`config.mk`:
```
export PLATFORM = ihp-sg13g2
export DESIGN_NAME = mult_seq_parity
export DESIGN_NICKNAME = d
export VERILOG_FILES = /design/src/rtl/mult_seq_parity_pkg.sv /design/src/rtl/mult_seq_parity_parity_gen.sv /design/src/rtl/mult_seq_parity.sv
export SDC_FILE = /design/constraint.sdc
export NUM_CORES = 1
export LEC_CHECK = 0
export ABC_AREA = 1
export CAP_MARGIN = 20
export CORE_MARGIN = 20
export CORE_UTILIZATION = 40
export DETAILED_ROUTE_END_ITERATION = 7
export DONT_BUFFER_PORTS = 1
export PLACE_DENSITY = 0.56
export SYNTH_ARGS = -nofsm -noshare
export SYNTH_HDL_FRONTEND = slang
export SYNTH_SLANG_ARGS = --single-unit
export TNS_END_PERCENT = 5
```
`constraint.sdc`:
```
create_clock -name clk -period 2.9 [get_ports clk]
set_input_delay 0.435 -clock clk [delete_from_list [all_inputs] [get_ports clk]]
set_output_delay 0.435 -clock clk [all_outputs]
set_load 0.02 [all_outputs]
```
`src/rtl/mult_seq_parity_pkg.sv`:
```
// Shared definitions for the parity-checked sequential signed multiplier.
// Holds widths, the shift-add iteration count, the FSM state encoding,
// the result payload struct and the operand magnitude helper.
package mult_seq_parity_pkg;

  localparam int unsigned OP_W       = 16;
  localparam int unsigned RES_W      = 32;
  localparam int unsigned MAG_W      = OP_W + 1;
  localparam int unsigned MULT_ITER  = 16;
  localparam int unsigned CNT_W      = 5;

  typedef enum logic [2:0] {
    IDLE  = 3'd0,
    CHECK = 3'd1,
    MULT  = 3'd2,
    SIGN  = 3'd3,
    DONE  = 3'd4
  } state_t;

  // Result payload as presented while result_rdy is high.
  typedef struct packed {
    logic [RES_W-1:0] result;
    logic             result_parity;
    logic             arg_parity_error;
  } result_t;

  // 17-bit magnitude so that -32768 maps to +32768 without overflow.
  function automatic logic [MAG_W-1:0] mag_of(input logic [OP_W-1:0] v);
    logic [MAG_W-1:0] ext;
    ext = {v[OP_W-1], v};
    return v[OP_W-1] ? MAG_W'(-ext) : ext;
  endfunction

endpackage

```
`src/rtl/mult_seq_parity_parity_gen.sv`:
```
// Even-parity generator: XOR reduction of a W-bit word.
// Ports:
//   i_data      W-bit input word
//   o_parity_c  combinational XOR of all i_data bits
module parity_gen #(
  parameter int unsigned W = 16
) (
  input  logic [W-1:0] i_data,
  output logic         o_parity_c
);

  assign o_parity_c = ^i_data;

endmodule

```
`src/rtl/mult_seq_parity.sv`:
```
// Sequential 16x16 signed multiplier with operand parity checking.
// A 0->1 edge on req in IDLE captures the operands; CHECK verifies parity,
// MULT runs a 16-step shift-add on magnitudes, SIGN fixes the sign and
// computes result parity, DONE hands the result out.
// Ports:
//   clk, rst_n           clock, async active-low reset
//   req                  transaction request (rising edge starts)
//   arg_a/arg_b          signed 16-bit operands
//   arg_a/b_parity       even-parity bits of the operands
//   ack                  one-cycle pulse in the CHECK cycle
//   result               signed 32-bit product (0 on parity error)
//   result_parity        XOR of result bits
//   arg_parity_error     operand parity mismatch flag
//   result_rdy           one-cycle pulse, result fields valid while high
module mult_seq_parity
  import mult_seq_parity_pkg::*;
(
  input  logic             clk,
  input  logic             rst_n,
  input  logic             req,
  input  logic [OP_W-1:0]  arg_a,
  input  logic             arg_a_parity,
  input  logic [OP_W-1:0]  arg_b,
  input  logic             arg_b_parity,
  output logic             ack,
  output logic [RES_W-1:0] result,
  output logic             result_parity,
  output logic             arg_parity_error,
  output logic             result_rdy
);

  state_t             r_state;
  logic               r_req_prev;
  logic [OP_W-1:0]    r_a;
  logic [OP_W-1:0]    r_b;
  logic               r_a_par;
  logic               r_b_par;
  logic [CNT_W-1:0]   r_cnt;
  logic [RES_W-1:0]   r_mcand;
  logic [MAG_W-1:0]   r_mplier;
  logic [RES_W-1:0]   r_acc;
  logic               r_neg;
  logic               r_err_pend;

  logic               w_start;
  logic               w_par_a;
  logic               w_par_b;
  logic               w_par_err;
  logic [MAG_W-1:0]   w_mag_a;
  logic [MAG_W-1:0]   w_mag_b;
  logic [RES_W-1:0]   w_signed;
  logic               w_res_par;

  assign w_start   = req & ~r_req_prev;
  assign w_par_err = (w_par_a != r_a_par) | (w_par_b != r_b_par);
  assign w_mag_a   = mag_of(r_a);
  assign w_mag_b   = mag_of(r_b);
  assign w_signed  = r_neg ? RES_W'(-r_acc) : r_acc;

  parity_gen #(.W(OP_W)) u_par_a (
    .i_data     (r_a),
    .o_parity_c (w_par_a)
  );

  parity_gen #(.W(OP_W)) u_par_b (
    .i_data     (r_b),
    .o_parity_c (w_par_b)
  );

  parity_gen #(.W(RES_W)) u_par_res (
    .i_data     (w_signed),
    .o_parity_c (w_res_par)
  );

  // Control FSM, datapath and registered outputs.
  always_ff @(posedge clk or negedge rst_n) begin
    if (!rst_n) begin
      r_state          <= IDLE;
      r_req_prev       <= 1'b0;
      r_a              <= '0;
      r_b              <= '0;
      r_a_par          <= 1'b0;
      r_b_par          <= 1'b0;
      r_cnt            <= '0;
      r_mcand          <= '0;
      r_mplier         <= '0;
      r_acc            <= '0;
      r_neg            <= 1'b0;
      r_err_pend       <= 1'b0;
      ack              <= 1'b0;
      result           <= '0;
      result_parity    <= 1'b0;
      arg_parity_error <= 1'b0;
      result_rdy       <= 1'b0;
    end else begin
      r_req_prev <= req;
      ack        <= 1'b0;
      result_rdy <= 1'b0;

      case (r_state)
        IDLE: begin
          if (w_start) begin
            r_a     <= arg_a;
            r_b     <= arg_b;
            r_a_par <= arg_a_parity;
            r_b_par <= arg_b_parity;
            ack     <= 1'b1;
            r_state <= CHECK;
          end
        end

        CHECK: begin
          if (w_par_err) begin
            r_err_pend <= 1'b1;
            r_state    <= DONE;
          end else begin
            r_mcand  <= RES_W'(w_mag_a);
            r_mplier <= w_mag_b;
            r_acc    <= '0;
            r_cnt    <= '0;
            r_neg    <= r_a[OP_W-1] ^ r_b[OP_W-1];
            r_state  <= MULT;
          end
        end

        // One multiplier bit per cycle, LSB first.
        MULT: begin
          if (r_mplier[0]) begin
            r_acc <= r_acc + r_mcand;
          end
          r_mcand  <= {r_mcand[RES_W-2:0], 1'b0};
          r_mplier <= {1'b0, r_mplier[MAG_W-1:1]};
          r_cnt    <= r_cnt + CNT_W'(1);
          if (r_cnt == CNT_W'(MULT_ITER - 1)) begin
            r_state <= SIGN;
          end
        end

        // Signed result is published on entry to DONE.
        SIGN: begin
          result           <= w_signed;
          result_parity    <= w_res_par;
          arg_parity_error <= 1'b0;
          result_rdy       <= 1'b1;
          r_state          <= DONE;
        end

        // Error results are published on the DONE exit edge, giving the
        // parity-error path its two-edge latency after capture.
        DONE: begin
          if (r_err_pend) begin
            result           <= '0;
            result_parity    <= 1'b0;
            arg_parity_error <= 1'b1;
            result_rdy       <= 1'b1;
          end
          r_err_pend <= 1'b0;
          r_state    <= IDLE;
        end

        default: r_state <= IDLE;
      endcase
    end
  end

endmodule

```
**Yosys cells after proc, flatten, opt, wreduce, memory -nomap -nowiden**

Cells that the tools add are included.

- Add/sub/neg operators: 5
- Reductions and logical operators: 14
- Mux-type cells: 28
- Equality and inequality tests: 13
- Bitwise operators: 5

Operator list:

| cell | count |
|---|---|
| $pmux 32 s2 | 3 |
| $mux 32 | 5 |
| $mux 17 | 3 |
| $neg 17->17 | 2 |
| $pmux 17 s2 | 1 |
| $add 32x32->32 | 1 |
| $neg 32->32 | 1 |
| $reduce_xor 16->1 | 2 |
| $reduce_xor 32->1 | 1 |
| $ne 2x2->1 const B | 6 |
| $pmux 3 s4 | 1 |
| $reduce_and 2->1 | 6 |
| $pmux 5 s2 | 1 |
| $mux 3 | 3 |
| $pmux 1 s2 | 4 |
| $eq 3x2->1 const B | 2 |
| $mux 1 | 6 |
| $reduce_bool 2->1 | 3 |
| $add 5x1->5 const B | 1 |
| $eq 5x4->1 const B | 1 |
| $mux 5 | 1 |
| $eq 3x1->1 const B | 1 |
| $eq 3x3->1 const B | 1 |
| $logic_not 3->1 | 1 |
| other kinds (6) | 8 |

- Register bits: 162
- Word-level logic and storage cells: 82

**Longest topological paths before layout**

Gate-level depths: netlist (run 1).

- Depth after elaboration: 5
- Depth in mapped cells: 36
- Mapped depth without buffers: 36

**Cells and area by module**

From an unflattened synthesis (run 1), not the netlist that was laid out.

- Cell total of the unflattened synthesis: 1228
- Area total of the unflattened synthesis: 17517.2 µm²

By module, submodules not included:

| module | area each (µm²) | instances | sequential area each (µm²) | cells each |
|---|---|---|---|---|
| mult_seq_parity | 15978.6 | 1 | 7887.2 | 1098 |
| parity_gen (u_par_res) | 783.8 | 1 | 0.0 | 66 |
| parity_gen (u_par_a ...) | 377.4 | 2 | 0.0 | 32 |

**Worst setup path after synthesis (run 1)**

Ideal clock, no wire load.

- Kind: register to register
- Start point: reg r_acc[1]
- End point: reg result_parity
- Buffers on the path: 0
- Data arrival time: 2473 ps
- Period minus slack after synthesis: 2600 ps
- Stages on the path, launching flop included: 30
- Setup slack: 300 ps
- Setup time: 127 ps
- Required time: 2773 ps
- Cells stage by stage: dfrbpq_1 nor2_2 nand3_1 nor2_2 nand2_2 nor2_2 nand3_1 nor2_2 nand4_1 nor2_2 nand3_1 nor2_2 nand2_2 nor2_2 inv_2 nor2_2 nand4_1 nor2_2 nand2_2 inv_1 nand4_1 nand3_1 a21oi_2 nand2b_1 a21o_1 nand3_1 nand2_2 nand2_2 nand2_2 o21ai_1

- Cells in the longest elaborated chain, start to end: 4

Ends and longest elaborated chain:

| what | RTL line | text |
|---|---|---|
| start: declaration | mult_seq_parity.sv:41 | `logic [RES_W-1:0] r_acc;` |
| start signal: assignment | mult_seq_parity.sv:129 | `r_acc <= r_acc + r_mcand;` |
| $neg 32->32 | mult_seq_parity.sv:58 | `assign w_signed = r_neg ? RES_W'(-r_acc) : r_acc;` |
| $mux 32 (*) | mult_seq_parity.sv:58 |  |
| $reduce_xor 32->1 (*) | mult_seq_parity_parity_gen.sv:12 | `assign o_parity_c = ^i_data;` |
| $pmux 1 s2 (*) | mult_seq_parity.sv:100 | `case (r_state)` |
| end signal: assignment | mult_seq_parity.sv:142 | `result_parity <= w_res_par;` |
| end: declaration | mult_seq_parity.sv:27 | `output logic result_parity,` |

Every way passes the cells marked *; elsewhere a longest branch is shown, timed or not.
A chain may end at the register's enable or synchronous reset.

**Worst setup path in the final report (run 1)**

Ends and elaborated chain as after synthesis.

==> results of run 1 <==
[kinds of logic after synthesis]
logic type      count (synthesis)  synth area share (%)
compound gates                169                 9.200
xor+xnor                      123                 10.53
buf+inv                       186                 6.462
flops                         161                 46.51
mux                            21                 2.247
simple gates                  535                 25.06
[worst max-delay path: cells and delay by family, from the launching register on]
| kind | cells | cell delay, ns |
|---|---|---|
| buffers and inverters | 3 | 0.18 |
| DFF | 1 | 0.19 |
| and+or+nand+nor | 26 | 2.17 |
| AOI/OAI and AO/OA | 2 | 0.24 |
[cell type report]
| class | count | area, um2 |
|---|---|---|
| fill | 2466 | 21900 |
| multi-input combinational | 848 | 8002 |
| sequential | 161 | 7894 |
| clock buffer | 49 | 1504 |
| timing repair buffer | 145 | 1063 |
| inverter | 143 | 785.6 |
| clock inverter | 1 | 5.443 |
[worst max path at each step]
stage / start / end / slack, ns / depth (start not counted)
after floorplan: r_acc[1] / result_parity / 0.30 / 29
after global placement: r_acc[0] / result_parity / 0.08 / 27
after detailed placement: r_acc[0] / result_parity / 0.008 / 30
after CTS: r_acc[0] / result_parity / 0.0008 / 30
after global routing: r_acc[1] / result_parity / -0.28 / 31
final: r_acc[1] / result_parity / -0.02 / 31
[timing repair]
| action | in CTS | in global routing |
|---|---|---|
| setup endpoints to repair | 1 | 9 |
| resized for setup | 5 | 13 |
| setup buffers | 74 | 15 |
| pin swaps | 17 | 26 |
[through the flow]
stage                     hold WS (ns)  std cells  instance area [um2]
final                          0.09446       1347                19250
after global routing           0.04952       1347                19250
after CTS                      0.06478       1342                19190
after detailed placement        0.2852       1218                17130
after global placement          0.2805       1218                17130
after floorplan                 0.2662       1195                16960
[flip-flops by register name (all words and copies together) (netlist names)]
register,count
r_cnt,5
r_a_par,1
r_mplier,16
r_a,16
r_neg,1
ack,1
r_b_par,1
result_parity,1
r_state,3
result,32
r_err_pend,1
r_mcand,32
r_acc,32
arg_parity_error,1
r_b,16
r_req_prev,1
result_rdy,1
[synth_stat cells (all sizes together)]
master,count
a21o,4
a21oi,57
a22oi,4
and3,1
buf,43
dfrbpq,161
inv,143
mux2,21
nand2,313
nand2b,12
nand3,75
nand3b,11
nand4,6
nor2,96
nor2b,8
nor3,12
nor4,1
o21ai,104
xnor2,100
xor2,23
[layout by cell type, fill, tap and decap left out]
cell type | netlist | routed
nand3b_1 | 11 | 11
nand2_1 | 303 | 296
nand4_1 | 6 | 6
nand2_2 | 10 | 17
dfrbpq_1 | 161 | 157
dfrbpq_2 | 0 | 4
mux2_1 | 21 | 21
nor3_2 | 1 | 1
buf_16 | 0 | 16
a21oi_1 | 56 | 56
nand3_1 | 75 | 75
a22oi_1 | 4 | 4
buf_1 | 42 | 139
inv_2 | 2 | 4
nand2b_1 | 11 | 11
a21o_1 | 4 | 4
nor2_2 | 9 | 9
buf_2 | 1 | 6
and3_1 | 1 | 1
nor2_1 | 87 | 87
nor3_1 | 11 | 11
nor2b_1 | 8 | 8
xor2_1 | 23 | 23
buf_8 | 0 | 33
a21oi_2 | 1 | 1
inv_1 | 141 | 140
nor4_1 | 1 | 1
nand2b_2 | 1 | 1
xnor2_1 | 100 | 100
o21ai_1 | 104 | 104
[routing by layer]
| layer | share of wire [%] | vias up |
|---|---|---|
| Metal2 | 50 | 3318 |
| Metal5 | 0 | - |
| Metal4 | 2.0 | 0 |
| Metal3 | 48 | 94 |
| Metal1 | - | 4213 |
==> flow_metrics.py, run 1 <==
metrics = {
    "cts": {
        "htreeDepth": 5,
        "cts_buffers": 49,
        "root_buffer": "buf_8",
        "cts_sinks": 161,
        "clk_pin_slew_ns": 0.03,
        "cts_tree": "built",
        "cts_buffer_depth": 3,
        "holdBufCountCts": 0,
        "clock_latency_ns": 0.37,
    },
    "logic_synthesis": {
        "syn-cell-area_mm2": 0.01696,
        "netlist.area_leader.share_pct": 46.51,
        "synth.distinct_cells": 27,
        "yosysWarnings": 1,
        "yosys.area.top_type": "dfrbpq_1",
        "syn_inst": 1195,
        "synth_fp_nets": 1232,
        "ys_seq_area_share_pct": 46.51,
        "synth_area_leaders": "dfrbpq_1, nand2_1, xnor2_1",
        "syn_area_per_cell_um2": 14.19,
        "ys_ff_latch": 161,
    },
    "critical_path": {
        "cp-start-kind": "flip-flop",
        "rr_worst_depth": 31,
        "slowest_delay_ns": 0.19,
        "cp_slowest_cell": "dfrbpq_2",
        "cp_max_fo": 4,
        "timing.rr.end": "result_parity",
        "rrSetupSlack_ns": -0.02,
        "worstPathRequired_ns": 3.14,
        "cp.arrival_ns": 3.16,
        "cpMostUsedCell": "nor2_2",
        "rr_startpoint": "r_acc[1]",
        "worst_setup_path_end_kind": "flip-flop",
        "crit_type": "reg -> reg",
    },
    "detailed_routing": {
        "wl_metal3_um": 14650,
        "metal4_wirelength_um": 623,
        "via_per_inst": 5.661,
        "first_pass_iters": 4,
        "postRouteAntennaNets": 0,
        "drc": 0,
        "wl_metal2_um": 15130,
        "wl_um": 30400,
        "num_vias": 7625,
        "first_iter_violations": 290,
        "wl_per_cell_um": 22.57,
    },
    "sta": {
        "setup_ws_ns": -0.01603,
        "final.period_utilization_pct": 100.6,
        "finalSetupTns_ns": -0.01603,
        "hold_violations": 0,
        "final-setup-viol-count": 1,
        "slew_headroom_pct": 88.31,
        "max_clock_freq_mhz": 342.9,
        "slew_violations": 0,
        "clock_skew_ns": 0.006895,
        "drv_fanout": 1,
        "period_needed_ns": 2.916,
        "tightest_slew_ns": 0.2930,
        "rsz0062_at_grt": "true",
    },
    "floorplan": {
        "num_rows": 53,
        "die_area_mm2": 0.06047,
        "core-area_mm2": 0.04116,
        "io_pins": 73,
        "tapcell.inserted": 0,
        "die_y_um": 245.9,
        "die_w_um": 245.9,
        "start_util_pct": 41.21,
    },
    "grt": {
        "first_global_vias": 7884,
        "grt_usage_pct": 6.795,
        "grt_antenna_before_repair": 0,
        "use_metal3_pct": 12.06,
        "grt_pass1_wl_um": 48750,
        "use_metal4_pct": 0.007175,
        "metal2_usage_pct": 15.40,
        "grt_overflow": 0,
        "top_usage_layer": "Metal2",
        "grt_max_degree": 162,
    },
    "outcome": {
        "status": "complete, but fails checks",
        "violations": "max-fanout violations, negative setup slack",
    },
    "min_path": {
        "whs_path_depth": 0,
        "holdPathEnd": "r_req_prev",
        "worstHoldPathType": "in -> reg",
        "hp-start": "req",
    },
    "placed_design": {
        "dp_slack_ns": 0.007607,
        "dpl.hpwl_um": 22010,
        "portBuffers": 0,
        "gp_congestion": 0.5121,
    },
    "final_layout": {
        "antennaDiodeCount": 0,
        "area_growth_pct": 13.53,
        "drive_gt1_share_pct": 6.830,
        "fin_util_pct": 46.78,
        "fin_nets": 1385,
    },
    "run": {
        "maxCapViolations": 0,
    },
}
Power of run 1 is left out: the tool's default activity adds up to more than one toggle a clock period on the data nets, which glitch-free logic cannot reach.
==> run 2, diff against run 1 <==
--- a/config.mk
+++ b/config.mk
@@ -8,10 +8,12 @@
 export ABC_AREA = 1
 export CAP_MARGIN = 20
 export CORE_MARGIN = 20
-export CORE_UTILIZATION = 40
+export CORE_UTILIZATION = 57
 export DETAILED_ROUTE_END_ITERATION = 7
 export DONT_BUFFER_PORTS = 1
-export PLACE_DENSITY = 0.56
+export MAX_ROUTING_LAYER = Metal4
+export PLACE_DENSITY = 0.75
+export SLEW_MARGIN = 5
 export SYNTH_ARGS = -nofsm -noshare
 export SYNTH_HDL_FRONTEND = slang
 export SYNTH_SLANG_ARGS = --single-unit
==> run 2 against run 1 <==
The run still ends with max-fanout violations, negative setup slack unresolved; via count down 1.5%; worst setup slack worse by 0.071 ns; non-clock buffer count down 66; die area down 25%; wire length down 4.7%; critical path type unchanged; highest routed layer unchanged.
==> flow_metrics.py, run 2 (same netlist as run 1, synthesis figures left out) <==
metrics = {
    "min_path": {
        "worstHoldPathType": "in -> reg",
        "whs_path_depth": 0,
        "hp-start": "req",
        "holdPathEnd": "r_req_prev",
    },
    "sta": {
        "tightest_slew_ns": 0.5248,
        "max_clock_freq_mhz": 334.8,
        "drv_fanout": 1,
        "setup_ws_ns": -0.08680,
        "hold_violations": 0,
        "final-setup-viol-count": 1,
        "period_needed_ns": 2.987,
        "rsz0062_at_grt": "true",
        "clock_skew_ns": 0.02517,
        "slew_violations": 0,
        "final.period_utilization_pct": 103.0,
        "slew_headroom_pct": 79.07,
    },
    "critical_path": {
        "cp_max_fo": 4,
        "rr_worst_depth": 30,
        "path_buf_inv": 3,
        "worst_setup_path_end_kind": "flip-flop",
        "rrSetupSlack_ns": -0.09,
        "cp.arrival_ns": 3.24,
        "rr_startpoint": "r_acc[0]",
        "cpMostUsedCell": "nor2_2",
        "crit_type": "reg -> reg",
        "cp-start-kind": "flip-flop",
        "worstPathRequired_ns": 3.16,
        "cp_slowest_cell": "nand4_1",
        "cpLargestDelayFamily": "simple AND/OR/NAND/NOR gates",
        "slowest_delay_ns": 0.20,
        "timing.rr.end": "result_parity",
    },
    "floorplan": {
        "die_w_um": 212.5,
        "core-area_mm2": 0.02866,
        "io_pins": 73,
        "die_area_mm2": 0.04515,
        "start_util_pct": 59.17,
        "die_y_um": 212.5,
        "tapcell.inserted": 0,
        "num_rows": 44,
    },
    "placed_design": {
        "gp_congestion": 0.6544,
        "dp_slack_ns": 0.01596,
        "portBuffers": 0,
        "dpl.hpwl_um": 21320,
    },
    "detailed_routing": {
        "via_per_inst": 5.863,
        "wl_um": 28970,
        "first_iter_violations": 289,
        "first_pass_iters": 4,
        "wl_per_cell_um": 22.61,
        "drc": 0,
        "num_vias": 7510,
        "postRouteAntennaNets": 0,
    },
    "grt": {
        "grt_max_degree": 162,
        "grt_overflow": 0,
        "grt_usage_pct": 11.94,
        "grt_antenna_before_repair": 0,
        "first_global_vias": 7743,
        "grt_pass1_wl_um": 46300,
    },
    "cts": {
        "cts_buffer_depth": 3,
        "cts_tree": "built",
        "cts_sinks": 161,
        "clk_pin_slew_ns": 0.03,
        "root_buffer": "buf_8",
        "cts_buffers": 49,
        "htreeDepth": 5,
        "holdBufCountCts": 0,
        "clock_latency_ns": 0.39,
    },
    "final_layout": {
        "drive_gt1_share_pct": 6.479,
        "layout_commonest_cell": "nand2_1",
        "fin_nets": 1319,
        "area_growth_pct": 10.58,
        "final_cell_mix": "nand2_1, dfrbpq_1, inv_1, o21ai_1, xnor2_1",
        "reg.largest.list": "r_acc x32, r_mcand x32, result x32",
        "antennaDiodeCount": 0,
        "multi_input_area_mm2": 0.007991,
        "fillers": 1417,
        "ff_latch_area_mm2": 0.007893,
    },
    "outcome": {
        "status": "complete, but fails checks",
        "violations": "max-fanout violations, negative setup slack",
    },
    "run": {
        "maxCapViolations": 0,
    },
}
## run 2: final cells by class
cell class,instances,share of cell area (%)
clock inverters,1,0.02902
inverters,143,4.170
flip-flops and latches,161,42.09
clock buffers,49,8.021
multi-input cells,848,42.61
repair buffers,79,3.086
## run 2: through the flow
stage / instance area (um2) / hold slack (ns) / std cells / utilization, % / setup TNS [ns]
floorplan: 16960 / 0.2662 / 1195 / - / 0
global placement: 17090 / 0.2801 / 1213 / 59.64 / 0
detailed placement: 17090 / 0.2856 / 1213 / 59.64 / 0
CTS: 18610 / 0.07837 / 1264 / 64.93 / 0
global route: 18750 / 0.007775 / 1281 / 65.43 / -0.9368
finish: 18750 / 0.08477 / 1281 / 65.43 / -0.08680
## run 2: worst register-to-register path: cells and delay by family (launching register included)
| kind | cells | stage delay, ns |
|---|---|---|
| AO/OA/AOI/OAI | 3 | 0.29 |
| buffers and inverters | 3 | 0.20 |
| AND/OR/NAND/NOR | 24 | 2.20 |
| flip-flops | 1 | 0.19 |
## run 2: worst max-delay path by stage
| stage | start | endpoint | slack, ns | depth (start not counted) |
|---|---|---|---|---|
| 3_5_place_dp | r_acc[0] | result_parity | 0.02 | 29 |
| 6_report | r_acc[0] | result_parity | -0.09 | 30 |
| 5_1_grt | r_acc[1] | result_parity | -0.28 | 31 |
| 3_3_place_gp | r_acc[0] | result_parity | 0.1 | 30 |
| 4_1_cts | r_acc[0] | result_parity | 0.009 | 30 |
| 2_1_floorplan | r_acc[1] | result_parity | 0.30 | 29 |
## run 2: per-layer routing
layer	track usage, %	vias to the layer above	wire (um)
Metal2	19.31	3334	14210
Metal1	-	4072	-
Metal5	-	-	0
Metal4	0	0	553
Metal3	15.48	104	14200
## run 2: what timing repair did
item | 4_1_cts | 5_1_grt
pin swaps | 0 | 12
setup buffers | 1 | 17
endpoints found under the setup margin | 1 | 6
resized for setup | 0 | 7
Power of run 2 is left out for the same reason.
